### src/rtl/st_order_scheduler.sv
// Round-robin scheduler: grants one requester, then emits req_len order tokens carrying its stream id.
// Latency: request accepted in cycle N, first token valid in cycle N+1; back-to-back packets have no bubble.
// Backpressure: order_valid/order_data held until order_ready; no new grant until the last token's handshake.
// Optional: define ST_ORDER_SCHED_STATS_EN to add per-stream 32-bit token counters (stat_tokens).
module st_order_scheduler #(
   parameter int NB_IN     = 4,
   parameter int LEN_WIDTH = 8,
   localparam int IDW      = $clog2(NB_IN)
) (
   input  logic                 clk,
   input  logic                 rst_n,
   input  logic [NB_IN-1:0]     req_valid,
   output logic [NB_IN-1:0]     req_ready,
   input  logic [LEN_WIDTH-1:0] req_len [NB_IN],
   output logic                 order_valid,
   input  logic                 order_ready,
   output logic [IDW-1:0]       order_data,
`ifdef ST_ORDER_SCHED_STATS_EN
   output logic [31:0]          stat_tokens [NB_IN],
`endif
   output logic                 busy
);

   generate
      if (NB_IN < 2 || (NB_IN & (NB_IN - 1)) != 0) begin : g_bad_nb_in
         $error("st_order_scheduler: NB_IN must be a power of two >= 2");
      end
   endgenerate

   typedef enum logic {IDLE, EMIT} state_t;

   state_t               state, state_n;
   logic [IDW-1:0]       cur_id, cur_id_n;
   logic [LEN_WIDTH-1:0] remaining, remaining_n;
   logic [IDW-1:0]       ptr, ptr_n;
   logic                 order_valid_n;
   logic [IDW-1:0]       order_data_n;

   logic                 handshake;
   logic                 last_token;
   logic                 arb_active;
   logic                 found;
   logic [IDW-1:0]       winner;
   logic [IDW-1:0]       idx;
   logic                 accept;

   assign handshake  = order_valid & order_ready;
   assign last_token = (state == EMIT) & handshake & (remaining == LEN_WIDTH'(1));
   assign arb_active = (state == IDLE) | last_token;
   assign accept     = arb_active & found;

   // Round-robin search starting at ptr; first valid requester wins.
   always_comb begin
      found  = 1'b0;
      winner = '0;
      idx    = '0;
      for (int k = 0; k < NB_IN; k++) begin
         idx = ptr + IDW'(k);
         if (!found && req_valid[idx]) begin
            found  = 1'b1;
            winner = idx;
         end
      end
   end

   // One-hot grant; gated by rst_n so nothing is accepted while reset is held.
   always_comb begin
      req_ready = '0;
      if (accept && rst_n) begin
         req_ready[winner] = 1'b1;
      end
   end

   // Next-state: token countdown in EMIT, then grant handling (which may overlap the last token).
   always_comb begin
      state_n       = state;
      cur_id_n      = cur_id;
      remaining_n   = remaining;
      ptr_n         = ptr;
      order_valid_n = order_valid;
      order_data_n  = order_data;
      if (state == EMIT) begin
         order_data_n = cur_id;
         if (handshake) begin
            remaining_n = remaining - LEN_WIDTH'(1);
            if (remaining == LEN_WIDTH'(1)) begin
               state_n       = IDLE;
               order_valid_n = 1'b0;
            end
         end
      end
      if (accept) begin
         cur_id_n    = winner;
         ptr_n       = winner + IDW'(1);
         remaining_n = req_len[winner];
         if (req_len[winner] != '0) begin
            state_n       = EMIT;
            order_valid_n = 1'b1;
            order_data_n  = winner;
         end
      end
   end

   // State and output registers.
   always_ff @(posedge clk or negedge rst_n) begin
      if (!rst_n) begin
         state       <= IDLE;
         cur_id      <= '0;
         remaining   <= '0;
         ptr         <= '0;
         order_valid <= 1'b0;
         order_data  <= '0;
         busy        <= 1'b0;
      end else begin
         state       <= state_n;
         cur_id      <= cur_id_n;
         remaining   <= remaining_n;
         ptr         <= ptr_n;
         order_valid <= order_valid_n;
         order_data  <= order_data_n;
         busy        <= (state_n == EMIT);
      end
   end

`ifdef ST_ORDER_SCHED_STATS_EN
   // Per-stream token counters, bumped on each order handshake; wrap naturally at 2^32.
   always_ff @(posedge clk or negedge rst_n) begin
      if (!rst_n) begin
         for (int i = 0; i < NB_IN; i++) stat_tokens[i] <= '0;
      end else if (handshake) begin
         for (int i = 0; i < NB_IN; i++) begin
            if (order_data == IDW'(i)) stat_tokens[i] <= stat_tokens[i] + 32'd1;
         end
      end
   end
`endif

endmodule

### config.mk
export PLATFORM = asap7
export DESIGN_NAME = st_order_scheduler
export DESIGN_NICKNAME = d
export VERILOG_FILES = /design/src/rtl/st_order_scheduler.sv
export SDC_FILE = /design/constraint.sdc
export NUM_CORES = 1
export LEC_CHECK = 0
export ABC_AREA = 1
export BUFFER_PORTS_ARGS = -buffer_cell BUFx2_ASAP7_75t_R
export CORE_ASPECT_RATIO = 1.4
export CORE_MARGIN = 2
export CORE_UTILIZATION = 40
export CORNER = TC
export DETAILED_ROUTE_END_ITERATION = 10
export GPL_ROUTABILITY_DRIVEN = 0
export GPL_TIMING_DRIVEN = 0
export RECOVER_POWER = 100
export SYNTH_ARGS = -nofsm -noshare
export SYNTH_HDL_FRONTEND = slang
export SYNTH_SLANG_ARGS = --single-unit
### constraint.sdc
# times in ps, capacitances in fF
create_clock -name clk -period 515 [get_ports clk]
set_input_delay 103 -clock clk [delete_from_list [all_inputs] [get_ports clk]]
set_output_delay 103 -clock clk [all_outputs]
set_load 1 [all_outputs]
==> Flow_metrics.wiki, run 1 <==
{| class="wikitable"
! Metric !! Value
|-
| Final Util || 49.2%
|-
| Synth Warn # || 1
|-
| Final-report max-slew violation count || 0
|-
| Result of the run || finished, final reports clean
|-
| Overall routing resource usage || 5.67%
|-
| Leftover overflow at the end of global routing || 0
|-
| Total number of vias || 3121
|-
| RSZ-0062 raised after global routing || no
|-
| FF-to-FF setup slack || 37 ps
|-
| Fmax || 2000 MHz
|-
| Finished Layout Cells || 502
|-
| Leading cell type by number of instances after synthesis || OAI21x1_ASAP7_75t_R
|-
| Start-to-end type of the worst setup path || reg2out
|-
| Most frequent cells after synthesis || 62 x OAI21x1_ASAP7_75t_R, 58 x AOI21x1_ASAP7_75t_R, 49 x NAND2x1_ASAP7_75t_R
|-
| TritonCTS clock tree || built
|-
| Clock Path Buffers || 2
|-
| Count of placed standard cells including taps || 494
|-
| Die area || 193 um2
|-
| Share of synthesized registers carrying an async set or reset || 100%
|-
| Average wire per cell in the routed design || 1.80 um
|-
| Xor and xnor area share after synthesis || 2.48%
|-
| Count of antenna-violating nets left after detailed routing || 0
|-
| Most area-consuming cells after synthesis || OAI21x1_ASAP7_75t_R 19%, AOI21x1_ASAP7_75t_R 17%, DFFASRHQNx1_ASAP7_75t_R 16%, NAND2x1_ASAP7_75t_R 11%, NOR2x1_ASAP7_75t_R 8.1%
|-
| Share of Yosys cell area claimed by the top area cell type || 18.6%
|-
| Largest net degree at the start of global routing || 21
|-
| Number of global-route vias before repair || 3037
|-
| Count of hold-fix buffers inserted at cts || 0
|-
| Residual DRC count || 0
|-
| Wire length reported by the detailed router || 905 um
|-
| Synthesized-area fraction occupied by adder cells || 0%
|-
| Synthesized area || 38.8 um2
|-
| Dominant delay contributor by cell family on the critical path || simple AND/OR/NAND/NOR gates
|-
| Type of the most critical hold path || reg2reg
|-
| Y dimension of the die || 15.6 um
|-
| Core area || 93.7 um2
|-
| Setup WS pre-CTS || -11.0 ps
|-
| Number of clock sinks || 16
|-
| Fin worst setup slack || 14.3 ps
|-
| Average size of a mapped cell || 0.111 um2
|-
| Terminus of the critical flop-to-flop path || order_data[1]
|-
| Cell at the root of the clock tree || BUFx4_ASAP7_75t_R
|-
| Largest incremental delay on the critical path || 62 ps
|-
| Largest fanout on the critical path || 10
|-
| Number of buffers inserted by port buffering || 46
|-
| Slowest cell on the critical path || DFFASRHQNx1_ASAP7_75t_R
|-
| Number of levels in the clock H-tree || 1
|-
| Count of endpoints failing hold in the final timing report || 0
|-
| Total routed wire length on the M2 layer || 330 um
|-
| Portion of the clock cycle consumed by the worst path in the final layout || 97.2%
|-
| M3 wire length || 474 um
|-
| Inserted Clock Buffers || 3
|-
| Buffers plus inverters on the worst setup path || 4
|-
| Ratio of cells with drive above 1 in the final layout || 23.9%
|-
| Cell chain of the critical path || BUFx6f > INVx6 > NAND2x1 > NAND2x1 > NOR2x2 > NAND2x1 > AND2x2 > BUFx2 > AND4x1 > BUFx2
|-
| Library cells used by synthesis || 30
|-
| Share of the synthesized area in compound gates (AO/OA/AOI/OAI) || 42.1%
|-
| Normalized max-slew margin || 71.3%
|-
| Min-Delay Startpoint || remaining[2]
|-
| Data arrival, critical path || 398 ps
|-
| Data required time of the critical path || 412 ps
|-
| Post-synth top flop || DFFASRHQNx1_ASAP7_75t_R
|-
| Synthesis-to-layout area growth || 18.9%
|-
| Hold path depth || 1
|-
| Cell Rows || 42
|-
| Largest family of logic cells by synthesized area || compound AO/OA/AOI/OAI gates
|-
| Transition time at the pin with the least slew margin || 91.9 ps
|-
| Detailed-routing iteration count for the pre-antenna-repair pass || 4
|-
| Post-Synthesis Cells || 349
|-
| Yosys reg bits || 16
|-
| Number of cells on the worst reg-to-reg path || 18
|-
| Routed M4 length || 75 um
|-
| Skew final || 3.24 ps
|-
| Endpoint kind of the worst setup timing path || output pin
|-
| Logic depth of the worst setup path including buffers || 10
|-
| Simple-gate area share of the yosys netlist || 29.2%
|-
| Skew-Pair Late Insertion Delay || 50 ps
|-
| Number of antenna diodes || 0
|-
| Number of max-cap violations || 0
|-
| I/O Pins || 47
|-
| Count of routing violations after the opening detailed-route iteration || 52
|-
| R2r startpoint || ptr[0]
|-
| Clock slew seen by the registers of the worst setup and hold paths || 20 ps
|-
| Capture endpoint of the worst hold path || remaining[2]
|-
| Effective utilization at floorplan || 41.4%
|-
| Final setup vio count || 0
|-
| Post-layout net count || 459
|-
| Sequential-to-total area share from yosys stat || 15.6%
|-
| Final critical path time including I/O delays and setup || 501 ps
|-
| Detail-routed via count per cell || 6.22
|-
| Top cell type by total area after synthesis || OAI21x1_ASAP7_75t_R
|-
| Die X || 12.3 um
|-
| Startpoint class of the critical path || register
|-
| Wire length of the first global-routing pass || 1460 um
|-
| HPWL after DPL || 739 um
|-
| Cell repeated most along the worst path || NAND2x1_ASAP7_75t_R
|}
-- metal layers --
layer / share of wire (%) / global-route usage (%) / vias up
M7: 0 / 0 / -
M6: 0 / 0 / 0
M5: 2.7 / 1.33 / 0
M4: 8.3 / 1.68 / 18
M3: 52 / 12.4 / 129
M2: 36 / 11.9 / 1706
M1: - / - / 1268
-- kinds of logic (layout without fill, tap and decap cells) --
group	Yosys count	after routing
AO/OA/AOI/OAI	145	145
XOR/XNOR	6	6
buffers and inverters	66	120
flip-flops	16	16
other	1	16
AND/OR/NAND/NOR	115	115
-- cells in the final DEF (no fill, tap or decap), types with 2 or more instances in the layout --
| master | count |
|---|---|
| AND2x2_ASAP7_75t_R | 4 |
| AND3x1_ASAP7_75t_R | 7 |
| AND4x1_ASAP7_75t_R | 3 |
| AO21x1_ASAP7_75t_R | 21 |
| AOI21x1_ASAP7_75t_R | 58 |
| BUFx2_ASAP7_75t_R | 52 |
| BUFx3_ASAP7_75t_R | 8 |
| BUFx4_ASAP7_75t_R | 3 |
| BUFx4f_ASAP7_75t_R | 2 |
| BUFx6f_ASAP7_75t_R | 3 |
| DFFASRHQNx1_ASAP7_75t_R | 16 |
| INVx1_ASAP7_75t_R | 47 |
| INVx2_ASAP7_75t_R | 2 |
| NAND2x1_ASAP7_75t_R | 47 |
| NAND2x2_ASAP7_75t_R | 8 |
| NAND3x1_ASAP7_75t_R | 2 |
| NAND3x2_ASAP7_75t_R | 2 |
| NOR2x1_ASAP7_75t_R | 35 |
| NOR2x2_ASAP7_75t_R | 5 |
| OA21x2_ASAP7_75t_R | 2 |
| OAI21x1_ASAP7_75t_R | 62 |
| TIEHIx1_ASAP7_75t_R | 16 |
| XOR2x2_ASAP7_75t_R | 5 |
-- metrics by stage --
stage	hold slack [ps]	TNS, ps	area (um2)
floorplan	57.7	0	39.4
global placement	60.0	-14.0	45.2
detailed placement	60.3	-17.7	45.2
CTS	59.9	0	45.8
global route	62.3	0	46.1
finish	60.5	0	46.1
-- registers in the layout, summed over array words and instances, names as in the netlist --
register     count
state            1
remaining        8
order_valid      1
order_data       2
cur_id           2
ptr              2
-- worst reg2reg max path, delay by kind of cell, from the launching register on --
kind | cells | stage delay, ps
simple gates | 10 | 197
buf+inv | 4 | 123
compound gates | 4 | 76
flops | 1 | 62
-- final cells by class --
cell class                 instances  area [um2]
multi-input combinational        266        28.8
tap                               84        2.45
sequential                        16        6.07
clock buffer                       3       0.306
fill                             556        47.6
timing repair buffer              53        3.95
tie                               16       0.700
buffer                            13        1.47
inverter                          51        2.38
-- how the worst max path moves through the flow --
| stage | start | endpoint | slack [ps] |
|---|---|---|---|
| after floorplan | ptr[0] | req_ready[2] | 62 |
| after global placement | req_valid[0] | req_ready[2] | -8 |
| after detailed placement | req_valid[1] | req_ready[2] | -11 |
| after CTS | ptr[0] | req_ready[2] | 8 |
| after global routing | ptr[0] | req_ready[2] | 0.7 |
| final | ptr[0] | req_ready[0] | 14 |
-- repair_timing --
action / CTS / global route
gates resized for setup: 1 / 2
setup endpoints to repair: 4 / 3
cloned: 0 / 0
setup buffers: 4 / 3
pin swaps: 4 / 2
Power of run 1 is left out: the tool's default activity adds up to more than one toggle a clock period on the data nets, which glitch-free logic cannot reach.
==> run 2: changes to the inputs <==
GPL_TIMING_DRIVEN = default   (was 0)
==> run 2 against run 1 <==
Setup slack improved by 2.7 ps. Via count decreased by 0.90%. Global-route usage down 0.15 points. Flip-flop and latch count is the same. Critical path depth increased by 3. Maximum frequency is 0.55% higher. Sequential share of layout area is 0.17 points higher. Register-to-register slack got worse by 15 ps. Critical endpoint is now req_ready[2].
==> Flow_metrics.wiki, run 2 (synthesized netlist as in run 1, its figures left out) <==
{| class="wikitable"
! Metric !! Value
|-
| Clock slew seen by the registers of the worst setup and hold paths || 19 ps
|-
| Count of routing violations after the opening detailed-route iteration || 42
|-
| Start-to-end type of the worst setup path || reg2out
|-
| Number of levels in the clock H-tree || 1
|-
| Largest fanout on the critical path || 16
|-
| Die area || 193 um2
|-
| Portion of the clock cycle consumed by the worst path in the final layout || 96.7%
|-
| Leftover overflow at the end of global routing || 0
|-
| Total number of vias || 3093
|-
| Largest reg by FF count || remaining
|-
| Most used cells in the layout excluding fill and tap cells || 62 x OAI21x1_ASAP7_75t_R, 58 x AOI21x1_ASAP7_75t_R, 48 x NAND2x1_ASAP7_75t_R, 47 x INVx1_ASAP7_75t_R, 46 x BUFx2_ASAP7_75t_R
|-
| Ratio of cells with drive above 1 in the final layout || 22.5%
|-
| Overall routing resource usage || 5.53%
|-
| Count of hold-fix buffers inserted at cts || 0
|-
| Fmax || 2010 MHz
|-
| Data required time of the critical path || 412 ps
|-
| Count of placed standard cells including taps || 489
|-
| Effective utilization at floorplan || 41.4%
|-
| Largest net degree at the start of global routing || 21
|-
| Number of flip-flops under the largest register name || 8
|-
| Endpoint kind of the worst setup timing path || output pin
|-
| Hold path depth || 1
|-
| Count of antenna-violating nets left after detailed routing || 0
|-
| Number of cells on the worst reg-to-reg path || 19
|-
| Final-report max-slew violation count || 0
|-
| Startpoint class of the critical path || register
|-
| Average wire per cell in the routed design || 1.76 um
|-
| Cell at the root of the clock tree || BUFx4_ASAP7_75t_R
|-
| TritonCTS clock tree || built
|-
| Inserted Clock Buffers || 3
|-
| Transition time at the pin with the least slew margin || 91.3 ps
|-
| Skew-Pair Late Insertion Delay || 50 ps
|-
| Most frequent standard cell in the layout excluding fill and tap cells || OAI21x1_ASAP7_75t_R
|-
| Type of the most critical hold path || reg2reg
|-
| Skew final || 2.47 ps
|-
| Normalized max-slew margin || 71.5%
|-
| Final critical path time including I/O delays and setup || 498 ps
|-
| Core area || 93.7 um2
|-
| Number of antenna diodes || 0
|-
| Post-layout net count || 454
|-
| Data arrival, critical path || 395 ps
|-
| Cell Rows || 42
|-
| Detail-routed via count per cell || 6.22
|-
| Number of clock sinks || 16
|-
| Hold WS || 59.8 ps
|-
| Detailed-routing iteration count for the pre-antenna-repair pass || 2
|-
| Accumulated negative setup slack || 0 ps
|-
| Number of max-cap violations || 0
|-
| Count of endpoints failing hold in the final timing report || 0
|-
| Synthesis-to-layout area growth || 17.4%
|-
| Result of the run || finished, final reports clean
|-
| HPWL after DPL || 717 um
|-
| Number of global-route vias before repair || 2954
|-
| Final setup vio count || 0
|-
| Number of buffers inserted by port buffering || 46
|-
| Clock Path Buffers || 2
|-
| I/O Pins || 47
|-
| Wire length reported by the detailed router || 875 um
|-
| Finished Layout Cells || 497
|-
| Y dimension of the die || 15.6 um
|-
| Die X || 12.3 um
|-
| Wire length of the first global-routing pass || 1430 um
|-
| FILL cells || 572
|-
| Residual DRC count || 0
|-
| RSZ-0062 raised after global routing || no
|}
run 2: changes by cell type in the layout (fill, tap and decap cells not counted):
cell                 delta
BUFx6f_ASAP7_75t_R      +2
BUFx2_ASAP7_75t_R       -6
NAND2x2_ASAP7_75t_R     -1
NOR2x2_ASAP7_75t_R      -1
NOR2x1_ASAP7_75t_R      +1
BUFx3_ASAP7_75t_R       +2
BUFx12f_ASAP7_75t_R     -1
BUFx4f_ASAP7_75t_R      -2
NAND2x1_ASAP7_75t_R     +1
run 2: layer usage:
layer / wire length (um) / share of wire [%] / up-vias / GRT usage (%)
M1: - / - / 1258 / -
M4: 76 / 8.7 / 19 / 1.58
M3: 451 / 52 / 151 / 11.8
M7: 0 / 0 / - / 0
M6: 0 / 0 / 0 / 0
M5: 24 / 2.7 / 0 / 1.37
M2: 324 / 37 / 1665 / 11.9
run 2: path summary, 6_finish.rpt:
check / start / endpoint / slack [ps]
setup / recovery: ptr[0] / req_ready[2] / 17
hold / removal: remaining[2] / remaining[2] / 60
hold reg to reg: remaining[2] / remaining[2] / 60
max in group asynchronous: rst_n / cur_id[1] / 432
min in group asynchronous: rst_n / remaining[7] / 60
setup reg to reg: ptr[0] / order_data[0] / 22
run 2: what timing repair did:
item / in CTS / in global routing
endpoints found under the hold margin: 0 / 0
setup endpoints to repair: 2 / 2
pin swaps: 1 / 1
resized for setup: 0 / 2
setup buffers: 2 / 3
run 2: area by class of cell:
class | count | area (um2) | share of cell area, %
well taps | 84 | 2.45 | 5.38
repair buffers | 61 | 4.96 | 10.9
inverters | 51 | 2.38 | 5.22
flip-flops and latches | 16 | 6.07 | 13.3
tie cells | 16 | 0.700 | 1.54
multi-input cells | 266 | 28.7 | 63.0
clock buffers | 3 | 0.306 | 0.672
run 2: worst max-delay path, cell delays in order, from the launching register on:
cell	delay, ps
DFFASRHQNx1_ASAP7_75t_R	60
BUFx6f_ASAP7_75t_R	32
INVx6_ASAP7_75t_R	21
NAND2x1_ASAP7_75t_R	21
NAND2x1_ASAP7_75t_R	18
NAND2x1_ASAP7_75t_R	25
NOR2x1_ASAP7_75t_R	21
NAND2x1_ASAP7_75t_R	25
NAND2x2_ASAP7_75t_R	16
NAND2x2_ASAP7_75t_R	18
INVx1_ASAP7_75t_R	18
NOR2x1_ASAP7_75t_R	16
AND3x1_ASAP7_75t_R	27
BUFx2_ASAP7_75t_R	21
run 2: metrics by stage:
step / setup slack [ps] / utilization [%] / cell area (um2)
6_report: 17.1 / 48.6 / 45.5
5_1_grt: 0.692 / 48.6 / 45.5
4_1_cts: 0.516 / 48.3 / 45.2
3_5_place_dp: 9.98 / 47.7 / 44.7
3_3_place_gp: 14.4 / 47.7 / 44.7
2_1_floorplan: 62.4 / - / 39.4
Power of run 2 is left out for the same reason.
==> run 3: changes to the inputs <==
ABC_AREA = default   (was 1)
==> run 3 against run 2 <==
Worst hold slack gained 0.63 ps. Utilization grew 3.8 points. Sequential share of layout area grew 9.1 points. Flip-flop and latch count is the same. Critical path depth shrank 6. Clock-buffer cell count grew 1. Cell count shrank 36%. Setup slack gained 24 ps. Via count shrank 41%. Area after synthesis shrank 44%. Critical path type unchanged. Highest routed layer unchanged.
==> Flow_metrics.wiki, run 3 <==
{| class="wikitable"
! Metric !! Value
|-
| Result of the run || finished, final reports clean
|-
| Type of the most critical hold path || in2async
|-
| Post-synth top flop || DFFASRHQNx1_ASAP7_75t_R
|-
| Switching power summed over all nets || 0.0456 mW
|-
| Start-to-end type of the worst setup path || reg2out
|-
| Ratio of cells with drive above 1 in the final layout || 27.2%
|-
| R2r startpoint || ptr[1]
|-
| Cell at the root of the clock tree || BUFx2_ASAP7_75t_R
|-
| Library cells used by synthesis || 29
|-
| Fmax || 2110 MHz
|-
| Switching part of the total power || 36.6%
|-
| Synthesis-to-layout area growth || 25.0%
|-
| Final critical path time including I/O delays and setup || 474 ps
|-
| Slowest cell on the critical path || DFFASRHQNx1_ASAP7_75t_R
|-
| Internal power || 0.0791 mW
|-
| M3 wire length || 212 um
|-
| Residual DRC count || 0
|-
| Most used cells in the layout excluding fill and tap cells || 49 x BUFx2_ASAP7_75t_R, 45 x INVx1_ASAP7_75t_R, 33 x OR3x1_ASAP7_75t_R, 19 x AO21x1_ASAP7_75t_R
|-
| Synthesized area || 21.6 um2
|-
| Portion of total power attributed to sequential cells || 41.5%
|-
| Maximum VDD drop || 994 uV
|-
| Leading cell type by number of instances after synthesis || INVx1_ASAP7_75t_R
|-
| Skew-Pair Late Insertion Delay || 44 ps
|-
| HPWL after DPL || 413 um
|-
| Terminus of the critical flop-to-flop path || order_data[1]
|-
| Count of hold-fix buffers inserted at cts || 0
|-
| TritonCTS clock tree || built
|-
| Cell Rows || 31
|-
| Number of levels in the clock H-tree || 1
|-
| Transition time at the pin with the least slew margin || 181 ps
|-
| Detailed-routing iteration count for the pre-antenna-repair pass || 2
|-
| Sequential-to-total area share from yosys stat || 28.1%
|-
| Number of cells on the worst reg-to-reg path || 8
|-
| Dominant delay contributor by cell family on the critical path || simple AND/OR/NAND/NOR gates
|-
| Post-layout net count || 294
|-
| Overall routing resource usage || 4.72%
|-
| Largest incremental delay on the critical path || 68 ps
|-
| Largest fanout on the critical path || 13
|-
| Accumulated negative setup slack || 0 ps
|-
| Post-CTS setup buffer count || 0
|-
| Yosys reg bits || 16
|-
| Clock slew seen by the registers of the worst setup and hold paths || 29 ps
|-
| Number of global-route vias before repair || 1706
|-
| Largest reg by FF count || remaining
|-
| Final-report max-slew violation count || 0
|-
| Synth Warn # || 1
|-
| Capture point of the critical path || req_ready[0]
|-
| Wire length reported by the detailed router || 500 um
|-
| Count of antenna-violating nets left after detailed routing || 0
|-
| Leak pwr || 20.2 nW
|-
| Logic depth of the worst setup path including buffers || 7
|-
| Inserted Clock Buffers || 3
|-
| Count of routing violations after the opening detailed-route iteration || 39
|-
| Effective utilization at floorplan || 41.9%
|-
| Endpoint kind of the worst setup timing path || output pin
|-
| Die area || 130 um2
|-
| Startpoint class of the critical path || register
|-
| RSZ-0062 raised after global routing || no
|-
| Post_cts resized || 0
|-
| Overall power of the completed layout || 0.125 mW
|-
| Most frequent cells after synthesis || 45 x INVx1_ASAP7_75t_R, 33 x OR3x1_ASAP7_75t_R, 18 x AO21x1_ASAP7_75t_R
|-
| Portion of the clock cycle consumed by the worst path in the final layout || 92.1%
|-
| Crit path launch || remaining[0]
|-
| Skew final || 4.47 ps
|-
| Clock power share || 19.1%
|-
| Wire length of the first global-routing pass || 808 um
|-
| I/O Pins || 47
|-
| Number of flip-flops under the largest register name || 8
|-
| Final setup vio count || 0
|-
| Portion of total power attributed to combinational logic || 39.4%
|-
| Pwr/cell area || 4620 nW/um2
|-
| Detail-routed via count per cell || 5.76
|-
| Most area-consuming cells after synthesis || DFFASRHQNx1_ASAP7_75t_R 28%, OR3x1_ASAP7_75t_R 13%, INVx1_ASAP7_75t_R 9.1%, AO21x1_ASAP7_75t_R 7.3%, AND4x1_ASAP7_75t_R 6.1%
|-
| Number of buffers inserted by port buffering || 46
|-
| Buffers plus inverters on the worst setup path || 2
|-
| Share of synthesized registers carrying an async set or reset || 100%
|-
| Post-Synthesis Cells || 199
|-
| Data arrival, critical path || 371 ps
|-
| Most frequent standard cell in the layout excluding fill and tap cells || BUFx2_ASAP7_75t_R
|-
| Normalized max-slew margin || 43.6%
|-
| FF-to-FF setup slack || 96 ps
|-
| Total number of vias || 1821
|-
| Die X || 10.2 um
|-
| Cell chain of the critical path || INVx1 > AND5x1 > AND5x1 > AO21x1 > AND2x2 > AND4x1 > BUFx2
|-
| Average wire per cell in the routed design || 1.58 um
|-
| Number of max-cap violations || 0
|-
| Share of Yosys cell area claimed by the top area cell type || 28.1%
|-
| Clock Path Buffers || 2
|-
| Average size of a mapped cell || 0.109 um2
|-
| Number of antenna diodes || 0
|-
| Routed M4 length || 62 um
|-
| Leftover overflow at the end of global routing || 0
|-
| Top cell type by total area after synthesis || DFFASRHQNx1_ASAP7_75t_R
|-
| Core area || 51.5 um2
|-
| Largest net degree at the start of global routing || 21
|-
| Y dimension of the die || 12.7 um
|-
| Cell repeated most along the worst path || AND5x1_ASAP7_75t_R
|-
| Number of clock sinks || 16
|-
| Count of endpoints failing hold in the final timing report || 0
|-
| Data required time of the critical path || 412 ps
|-
| Total routed wire length on the M2 layer || 192 um
|}
## run 3: cell types whose count changed after synthesis, moves of 7 or more
cell	delta
OAI21x1_ASAP7_75t_R	-58
NOR2x1_ASAP7_75t_R	-33
OR3x1_ASAP7_75t_R	+33
AOI21x1_ASAP7_75t_R	-51
NAND2x1_ASAP7_75t_R	-38
OA21x2_ASAP7_75t_R	+7
AND4x1_ASAP7_75t_R	+10
## run 3: logic make-up (layout without fill, tap and decap cells)
kind of cell / Yosys count / count (layout) / synth area share [%]
other cells: 1 / 16 / 0.202
simple gates: 74 / 74 / 31.9
buf+inv: 56 / 96 / 13.2
flops: 16 / 16 / 28.1
compound gates: 51 / 51 / 25.8
xor+xnor: 1 / 1 / 0.742
## run 3: cell type report
class	instances	area (um2)
tie	16	0.700
clock buffer	4	0.394
sequential	16	6.07
inverter	45	1.97
tap	62	1.81
multi-input combinational	126	12.6
timing repair buffer	47	3.44
fill	332	24.5
## run 3: worst reg2reg max path, stage by stage (launching register included)
cell                     delay (ps)
DFFASRHQNx1_ASAP7_75t_R          89
INVx1_ASAP7_75t_R                25
AO21x1_ASAP7_75t_R               26
AO221x1_ASAP7_75t_R              84
OR3x1_ASAP7_75t_R                38
AND4x1_ASAP7_75t_R               39
AND4x1_ASAP7_75t_R               44
AO21x1_ASAP7_75t_R               36
AO21x2_ASAP7_75t_R               25
## run 3: metal layers
layer | part of all wire [%] | vias up | GRT usage (%)
M7 | 0 | - | 0
M6 | 0 | 0 | 0
M5 | 6.4 | 0 | 2.37
M4 | 12 | 26 | 2.89
M3 | 42 | 89 | 8.32
M2 | 38 | 934 | 9.76
M1 | - | 772 | -
## run 3: how the worst min path moves through the flow
stage,start,endpoint,cells after the start,slack [ps]
2_1_floorplan,remaining[3],remaining[3],1,57
3_3_place_gp,remaining[3],remaining[3],1,62
3_5_place_dp,remaining[3],remaining[3],1,63
4_1_cts,remaining[3],remaining[3],1,61
5_1_grt,rst_n,ptr[0],1,59
6_report,rst_n,ptr[0],1,60
## run 3: through the flow
stage	cell area, um2	hold WS (ps)	instances	setup slack [ps]	utilization, %
final	27.0	60.4	316	40.6	52.4
after global routing	27.0	59.1	316	24.3	52.4
after CTS	27.0	61.3	316	38.2	52.4
after detailed placement	26.6	62.6	312	67.8	51.7
after global placement	26.6	62.4	312	70.0	51.7
after floorplan	22.3	57.0	214	97.0	-
## run 3: power by group through the flow
stage | logic, mW | clock network, mW | registers (mW)
2_1_floorplan | 0.0409 | 0 | 0.0507
3_3_place_gp | 0.0490 | 0 | 0.0532
3_5_place_dp | 0.0492 | 0 | 0.0530
4_1_cts | 0.0493 | 0.0243 | 0.0519
5_1_grt | 0.0521 | 0.0256 | 0.0525
6_report | 0.0491 | 0.0238 | 0.0517
No activity file was read; power rests on OpenSTA's default activity.
